File: config.mk
export PLATFORM = asap7
export DESIGN_NAME = scan_stream_loader
export DESIGN_NICKNAME = d
export VERILOG_FILES = /design/src/rtl/winocnn_pkg.sv /design/src/rtl/scan_stream_loader_line_packer.sv /design/src/rtl/scan_stream_loader.sv
export SDC_FILE = /design/constraint.sdc
export NUM_CORES = 2
export LEC_CHECK = 0
export BUFFER_PORTS_ARGS = -buffer_cell BUFx4_ASAP7_75t_R
export CAP_MARGIN = 20
export CORE_MARGIN = 1
export CORE_UTILIZATION = 30
export CORNER = BC
export DETAILED_ROUTE_END_ITERATION = 10
export GPL_TIMING_DRIVEN = 0
export PLACE_DENSITY_LB_ADDON = 0.08
export SYNTH_ARGS = -nofsm -noshare
export SYNTH_HDL_FRONTEND = slang
export SYNTH_SLANG_ARGS = --single-unit
export TNS_END_PERCENT = 10
File: constraint.sdc
# times in ps, capacitances in fF
create_clock -name clk -period 270 [get_ports clk]
set_input_delay 40.5 -clock clk [delete_from_list [all_inputs] [get_ports clk]]
set_output_delay 40.5 -clock clk [all_outputs]
set_load 2 [all_outputs]
File: src/rtl/winocnn_pkg.sv
// Shared constants, loader state encoding and the line-count clamp used by the scan stream loader.
package winocnn_pkg;

    localparam int BEAT_W = 32;
    localparam int LINE_W = 512;
    localparam int ADDR_W = 8;
    localparam int DEPTH  = 128;
    localparam int BPL    = LINE_W / BEAT_W;
    localparam int CNT_W  = $clog2(BPL);

    typedef enum logic [2:0] {
        IDLE,
        FILL_D,
        FILL_W,
        WRITE,
        DONE
    } loader_state_t;

    function automatic logic [ADDR_W-1:0] clamp_lines(input logic [ADDR_W-1:0] n);
        return (n > ADDR_W'(DEPTH)) ? ADDR_W'(DEPTH) : n;
    endfunction

endpackage

File: src/rtl/scan_stream_loader_line_packer.sv
// line_packer: collects BPL beats into one LINE_W line, beat k in bits [k*BEAT_W +: BEAT_W].
// last_beat flags the accept that completes the line; the counter wraps for the next line.
module line_packer
    import winocnn_pkg::*;
(
    input  logic              clk,
    input  logic              reset,
    input  logic              clear,
    input  logic              load,
    input  logic [BEAT_W-1:0] beat,
    output logic [LINE_W-1:0] line,
    output logic              last_beat
);

    logic [CNT_W-1:0] cnt;

    assign last_beat = load && (cnt == CNT_W'(BPL - 1));

    always_ff @(posedge clk) begin
        if (!reset || clear) begin
            cnt  <= '0;
            line <= '0;
        end else if (load) begin
            line[cnt*BEAT_W +: BEAT_W] <= beat;
            cnt                        <= last_beat ? '0 : cnt + CNT_W'(1);
        end
    end

endmodule

File: src/rtl/scan_stream_loader.sv
// scan_stream_loader: packs a beat stream into data/weight line pairs, writes one pair per scan
// address, then pulses load_done. Optional XOR checksum of accepted beats under LOADER_CHECKSUM_EN.
module scan_stream_loader
    import winocnn_pkg::*;
(
    input  logic              clk,
    input  logic              reset,
    input  logic              start_load,
    input  logic [ADDR_W-1:0] num_lines,
    input  logic              s_valid,
    input  logic [BEAT_W-1:0] s_data,
    output logic              s_ready,
    output logic              input_mem_scan_mode,
    output logic [ADDR_W-1:0] scan_addr,
    output logic [LINE_W-1:0] data_mem_scan_in,
    output logic [LINE_W-1:0] weight_mem_scan_in,
    output logic              busy,
    output logic              load_done,
    output logic [BEAT_W-1:0] checksum
);

    loader_state_t     state, state_nxt;
    logic [ADDR_W-1:0] lines_q;
    logic [ADDR_W-1:0] idx_q;
    logic [ADDR_W-1:0] addr_q;
    logic              start_acc;
    logic              beat_fire;
    logic              last_idx;
    logic              d_last, w_last;

    assign start_acc = (state == IDLE) && start_load;
    assign beat_fire = s_valid && s_ready;
    assign last_idx  = (idx_q == lines_q - ADDR_W'(1));
    assign scan_addr = addr_q;

    always_comb begin
        state_nxt           = state;
        s_ready             = 1'b0;
        input_mem_scan_mode = 1'b0;
        busy                = 1'b1;
        load_done           = 1'b0;
        case (state)
            IDLE: begin
                busy = 1'b0;
                if (start_load) state_nxt = (num_lines == '0) ? DONE : FILL_D;
            end
            FILL_D: begin
                s_ready = 1'b1;
                if (d_last) state_nxt = FILL_W;
            end
            FILL_W: begin
                s_ready = 1'b1;
                if (w_last) state_nxt = WRITE;
            end
            WRITE: begin
                input_mem_scan_mode = 1'b1;
                state_nxt           = last_idx ? DONE : FILL_D;
            end
            DONE: begin
                load_done = 1'b1;
                state_nxt = IDLE;
            end
            default: state_nxt = IDLE;
        endcase
    end

    always_ff @(posedge clk) begin
        if (!reset) begin
            state   <= IDLE;
            lines_q <= '0;
            idx_q   <= '0;
            addr_q  <= '0;
        end else begin
            state <= state_nxt;
            if (start_acc) begin
                lines_q <= clamp_lines(num_lines);
                idx_q   <= '0;
            end
            // Latch the address on the final weight beat so it holds after the strobe.
            if (state == FILL_W && w_last) addr_q <= idx_q;
            if (state == WRITE && !last_idx) idx_q <= idx_q + ADDR_W'(1);
        end
    end

    line_packer u_data_packer (
        .clk       (clk),
        .reset     (reset),
        .clear     (start_acc),
        .load      (beat_fire && state == FILL_D),
        .beat      (s_data),
        .line      (data_mem_scan_in),
        .last_beat (d_last)
    );

    line_packer u_weight_packer (
        .clk       (clk),
        .reset     (reset),
        .clear     (start_acc),
        .load      (beat_fire && state == FILL_W),
        .beat      (s_data),
        .line      (weight_mem_scan_in),
        .last_beat (w_last)
    );

`ifdef LOADER_CHECKSUM_EN
    logic [BEAT_W-1:0] csum_q;

    always_ff @(posedge clk) begin
        if (!reset || start_acc) csum_q <= '0;
        else if (beat_fire)      csum_q <= csum_q ^ s_data;
    end

    assign checksum = csum_q;
`else
    assign checksum = '0;
`endif

endmodule

# After elaboration in Yosys (flattened, before gate mapping)
# Cells that the tools add are included.
# Widths: inputs -> output; s select.
# word_totals
reg_bits	1059
latch_bits	0
mem_bits_rw	0
mem_bits_ro	0
inputBits	44
out_inout_bits	1068
word_cells	62
mem_count	0
# classes
add_sub_neg	6
n_mul	0
div	0
n_lt_le_gt_ge	1
n_eq_ne	10
shifts	4
n_mux	17
bitwise_logic	0
reduce_logical	16
# op_table
op	n
$bwmux 512	2
$shift 32x34->512 const A	2
$shiftx 32x34->512	2
$neg 9->34	2
$mux 8	3
$mux 3	5
$pmux 3 s4	1
$add 4x1->4 const B	2
$add 8x1->8 const B	1
$eq 4x4->1 const B	2
$eq 8x8->1	1
$gt 8x8->1 const B	1
$logic_and 1x1->1	8
$logic_not 8->1	1
$mux 4	2
$sub 8x1->8 const B	1
$eq 3x2->1 const B	2
$mux 1	4
$ne 2x1->1 const B	2
$eq 3x1->1 const B	1
$eq 3x3->1 const B	1
$logic_not 3->1	1
$reduce_and 3->1	1
$logic_not 1->1	2
other kinds (4)	4

# Depth between registers and ports, before layout
# logic_depth
ltp_word	8
ltp_mapped	10
depth_no_buf	6

# Cells and area by module
# From an unflattened synthesis, not the netlist that was laid out.
# hier_totals
hier_cells	5283
hier_area_um2	651.157
# modules_own_cells
module	n_inst	cells_per_inst	area_per_inst_um2	seq_area_each_um2
line_packer (u_data_packer)	1	2565	315.030	150.466
line_packer (u_weight_packer)	1	2468	307.099	150.466
scan_stream_loader	1	250	29.029	7.873

# Worst setup path after synthesis
# OpenSTA, ideal clock, no wires.
# synth_timing
path_type	register to register
from	register u_data_packer.cnt[3]
to	register u_data_packer.line[383]
setup_time_ps	15.2
t_arrival_ps	213.4
required_ps	254.8
slack_ps	41.4
stages_incl_launch_ff	9
n_path_buf	2
synth_period_minus_slack_ps	228.6
cell_sequence	DFFHQNx1 > INVx1 > AND5x2 > NAND2x1 > OR3x1 > BUFx3 > BUFx3 > NAND2x1 > OA211x2
# synth_between
elab_chain_cells	3
word_cells_on_any_way	4
cone_classes	1 x add/sub; 2 x shift; 1 x mux
# synth_rtl
element	line_no	text
start: declaration	scan_stream_loader_line_packer.sv:15	logic [CNT_W-1:0] cnt;
start signal: assignment	scan_stream_loader_line_packer.sv:25	cnt <= last_beat ? '0 : cnt + CNT_W'(1);
$neg 9->34 *	scan_stream_loader_line_packer.sv:24	line[cnt*BEAT_W +: BEAT_W] <= beat;
$shiftx 32x34->512 or $shift 32x34->512 (tied branches)	scan_stream_loader_line_packer.sv:24	
$bwmux 512 *	scan_stream_loader_line_packer.sv:24	
end signal: indexed assignment	scan_stream_loader_line_packer.sv:24	
end: declaration	scan_stream_loader_line_packer.sv:11	output logic [LINE_W-1:0] line,
# Mark *: on every way between the ends. The rest lies on a longest branch, timed or not.
# A chain may end at the register's enable or synchronous reset.

# Worst setup path after layout
# layout_timing
from	register u_weight_packer.cnt[0]
to	register u_weight_packer.line[19]
# layout_between
elab_chain_cells	3
word_cells_on_any_way	4
cone_classes	1 x add/sub; 2 x shift; 1 x mux
# layout_rtl
element	line_no
start: declaration	scan_stream_loader_line_packer.sv:15
start signal: assignment	scan_stream_loader_line_packer.sv:25
$neg 9->34 *	scan_stream_loader_line_packer.sv:24
$shiftx 32x34->512 or $shift 32x34->512 (tied branches)	scan_stream_loader_line_packer.sv:24
$bwmux 512 *	scan_stream_loader_line_packer.sv:24
end signal: indexed assignment	scan_stream_loader_line_packer.sv:24
end: declaration	scan_stream_loader_line_packer.sv:11
# Marks and branches as above.

==> run metrics <==
initial cell density of the core=0.303; share of post-route cells with drive strength above 1=0.477; total buffers and inverters traversed by the critical path=3; biggest fanout along the worst timing path=10; global router's overall resource usage=0.140; worst hold path startpoint=num_lines[7]; Worst Path Class, Setup=reg2reg; CTS Root Buffer Type=BUFx16f; height of the chip=48.0 um; Pwr per Cell Area=about 16,000 nW/um2; CP Launch Point=u_weight_packer.cnt[0]$_SDFFE_PP0P_; layout-stage area growth over the synthesis result=25.8%; dominant cells by area after synthesis=DFFHQNx1 (49%), OA211x2 (17%), NAND2x1 (9.8%), INVx1 (7.3%), BUFx2 (4.5%); cells along the critical path=BUFx4f -> AND2x2 -> NAND2x1 -> OR3x1 -> BUFx2 -> BUFx2 -> NAND2x1 -> OA211x2; maximum number of pins on one net before global-route repair=25; aggregate routed wire length=28,300 um; final antenna-violating net count=0; count of cell types in the netlist=38; Synth Instances=5,009; Pre-Repair DR Iteration Count=4; proportion of netlist area held by the largest area contributor=0.487; share of the cycle needed by the critical path after routing=0.978; Final Net Count=approximately 6.3k; kind of capture point of the worst setup path=flop; critical path launch point type=flop; Placed Instance Area=757 um2; Post-synth ARST share=0; Clock Skew=9.57 ps; wire length of the first global-routing pass=36,700 um; largest area contributor in the synthesized netlist=DFFHQNx1; I/O Pins=1,112; RSZ-0062 raised after global routing=true; class of the most critical hold timing path=in2reg; Setup-failing EPs final=0; floorplan die width=between 40 and 50 um; Final Critical Period=264 ps; core box area=2090 um2; Req. time, crit path=between 300 and 400 ps; final HPWL from detailed placement=roughly 21,000 um; Top Family by Delay on Critical Path=simple AND/OR/NAND/NOR gates; number of flip-flops and latches in the synthesized netlist=1,059; number of levels in the clock H-tree=2; Post-synth top flop=DFFHQNx1; slowest cell on the critical path=BUFx2; upper clock frequency limit=3790 MHz; via total after detailed routing=53.5k; R2R Path Start=u_weight_packer.cnt[0]$_SDFFE_PP0P_; VDD IR max=8300 uV; worst hold slack=14.7 ps; total congestion overflow=0; Synthesis Warnings=1; placer's final routability congestion estimate=0.591; number of diodes=0; worst stage delay on the critical path=about 40 ps; commonest cells after routing, fill and taps aside=BUFx4 (1,071), INVx1 (1,060), DFFHQNx1 (1,058), OA211x2 (913), NAND2x1 (712); final number of hold-violating endpoints=0; max_slew headroom=0.669; cell area after technology mapping=~630 um2; vias in the first global route=44.2k; deepest clock path buffer count=3; total leakage power=about 580 nW; clock tree from TritonCTS=done; standard-cell rows=169; sequential element share of the synthesized area=0.487; Via-to-Cell Ratio=7.96; total clock buffers created by CTS=58; run status=finished clean; DRC errors left=0; die area=2300 um2; Detailed Route Iter0 Violations=1,382; leading cell type in the layout, fill and taps excluded=BUFx4; post-synthesis average cell area=0.127 um2; clock sinks=1,059; Port Buf Inserts=1,071; clk slew on worst S/H paths=15 ps; final cell area excluding filler cells=798 um2; Arrival @ worst endpoint=332 ps; routed wirelength normalized by instance count=4.21 um; insertion delay of the later-clocked pin in the worst-skew pair=81 ps; Slew Viols, Final=0; Worst Tran Pin Value=106 ps; maximum capacitance violations=0
-- report_power, final --
group          switching [mW]  internal [mW]  leakage (nW)
sequential            0.00922           5.92           175
combinational           0.412          0.163           373
clock                    2.32           3.67          34.5
-- worst register-to-register path: stages, from the launching register on --
cell	delay (ps)
DFFHQNx1	39
BUFx4f	19
AND2x2	27
NAND2x1	31
OR3x1	28
BUFx2	23
BUFx2	52
NAND2x1	13
OA211x2	20
-- per-stage QoR --
| step | util | worst slack (ps) | power (mW) | setup TNS, ps | cells |
|---|---|---|---|---|---|
| after floorplan | - | 41.4 | 6.43 | 0 | 5040 |
| after global placement | 0.362 | -20.8 | 6.68 | -5202 | 6534 |
| after detailed placement | 0.362 | -20.8 | 6.68 | -5312 | 6534 |
| after CTS | 0.381 | -2.43 | 12.5 | -2.43 | 6716 |
| after global routing | 0.381 | -2.16 | 12.7 | -12.0 | 6717 |
| final | 0.381 | 5.82 | 12.5 | 0 | 6717 |
-- logic make-up after synthesis --
| group | synth area share |
|---|---|
| AO/OA/AOI/OAI | 0.210 |
| XOR/XNOR | 0.00329 |
| buffers and inverters | 0.132 |
| flip-flops | 0.487 |
| other | 0.0000690 |
| AND/OR/NAND/NOR | 0.167 |
-- state kept, by name, indices dropped and copies added (netlist names) --
name                  count
idx_q                     8
lines_q                   8
scan_addr                 8
u_weight_packer.cnt       4
state                     3
u_data_packer.line      512
u_data_packer.cnt         4
u_weight_packer.line    512
-- cell usage after synthesis, types with 26 or more instances --
cell      count
OA21x2       33
OR2x2       105
OA211x2     913
AND2x2      186
INVx1      1062
NAND2x1     713
BUFx3        64
AO32x1       26
AND3x1       95
DFFHQNx1   1059
BUFx2       394
AO21x1      208
NOR2x1       33
-- repair_timing --
action / in CTS / in global routing
gates resized for setup: 9 / 25
setup endpoints to repair: 494 / 289
pin swaps: 0 / 4
setup buffers: 0 / 1
hold endpoints to repair: 81 / 0
hold buffers: 73 / 0
cloned: 0 / 0
-- path summary, 6_finish.rpt --
check / endpoint / slack [ps] / depth (start not counted)
worst min-delay path: lines_q[7]$_SDFFE_PN0P_ / 15 / 4
worst min register to register: u_weight_packer.line[490]$_SDFFE_PP0P_ / 44 / 2
worst max register to register: u_weight_packer.line[19]$_SDFFE_PP0P_ / 6 / 8
worst max-delay path: u_weight_packer.line[19]$_SDFFE_PP0P_ / 6 / 8
-- routing by layer --
layer / routed length, um / vias to the layer above / global-route usage
M7: 0 / - / 0
M6: 0 / 2 / 0
M5: 897 / 2 / 0.0250
M4: 2940 / 795 / 0.0570
M3: 12900 / 3941 / 0.273
M2: 11500 / 30400 / 0.330
M1: - / 18400 / -
-- area by class of cell --
class | count | area (um2)
fillers | 10700 | 1300
flip-flops and latches | 1059 | 309
multi-input cells | 2404 | 242
repair buffers | 1145 | 115
inverters | 1065 | 46.7
plain buffers | 480 | 37.8
clock buffers | 98 | 33.0
well taps | 423 | 12.3
clock inverters | 11 | 1.47
tie cells | 32 | 1.40
No activity file was read; power rests on OpenSTA's default activity.
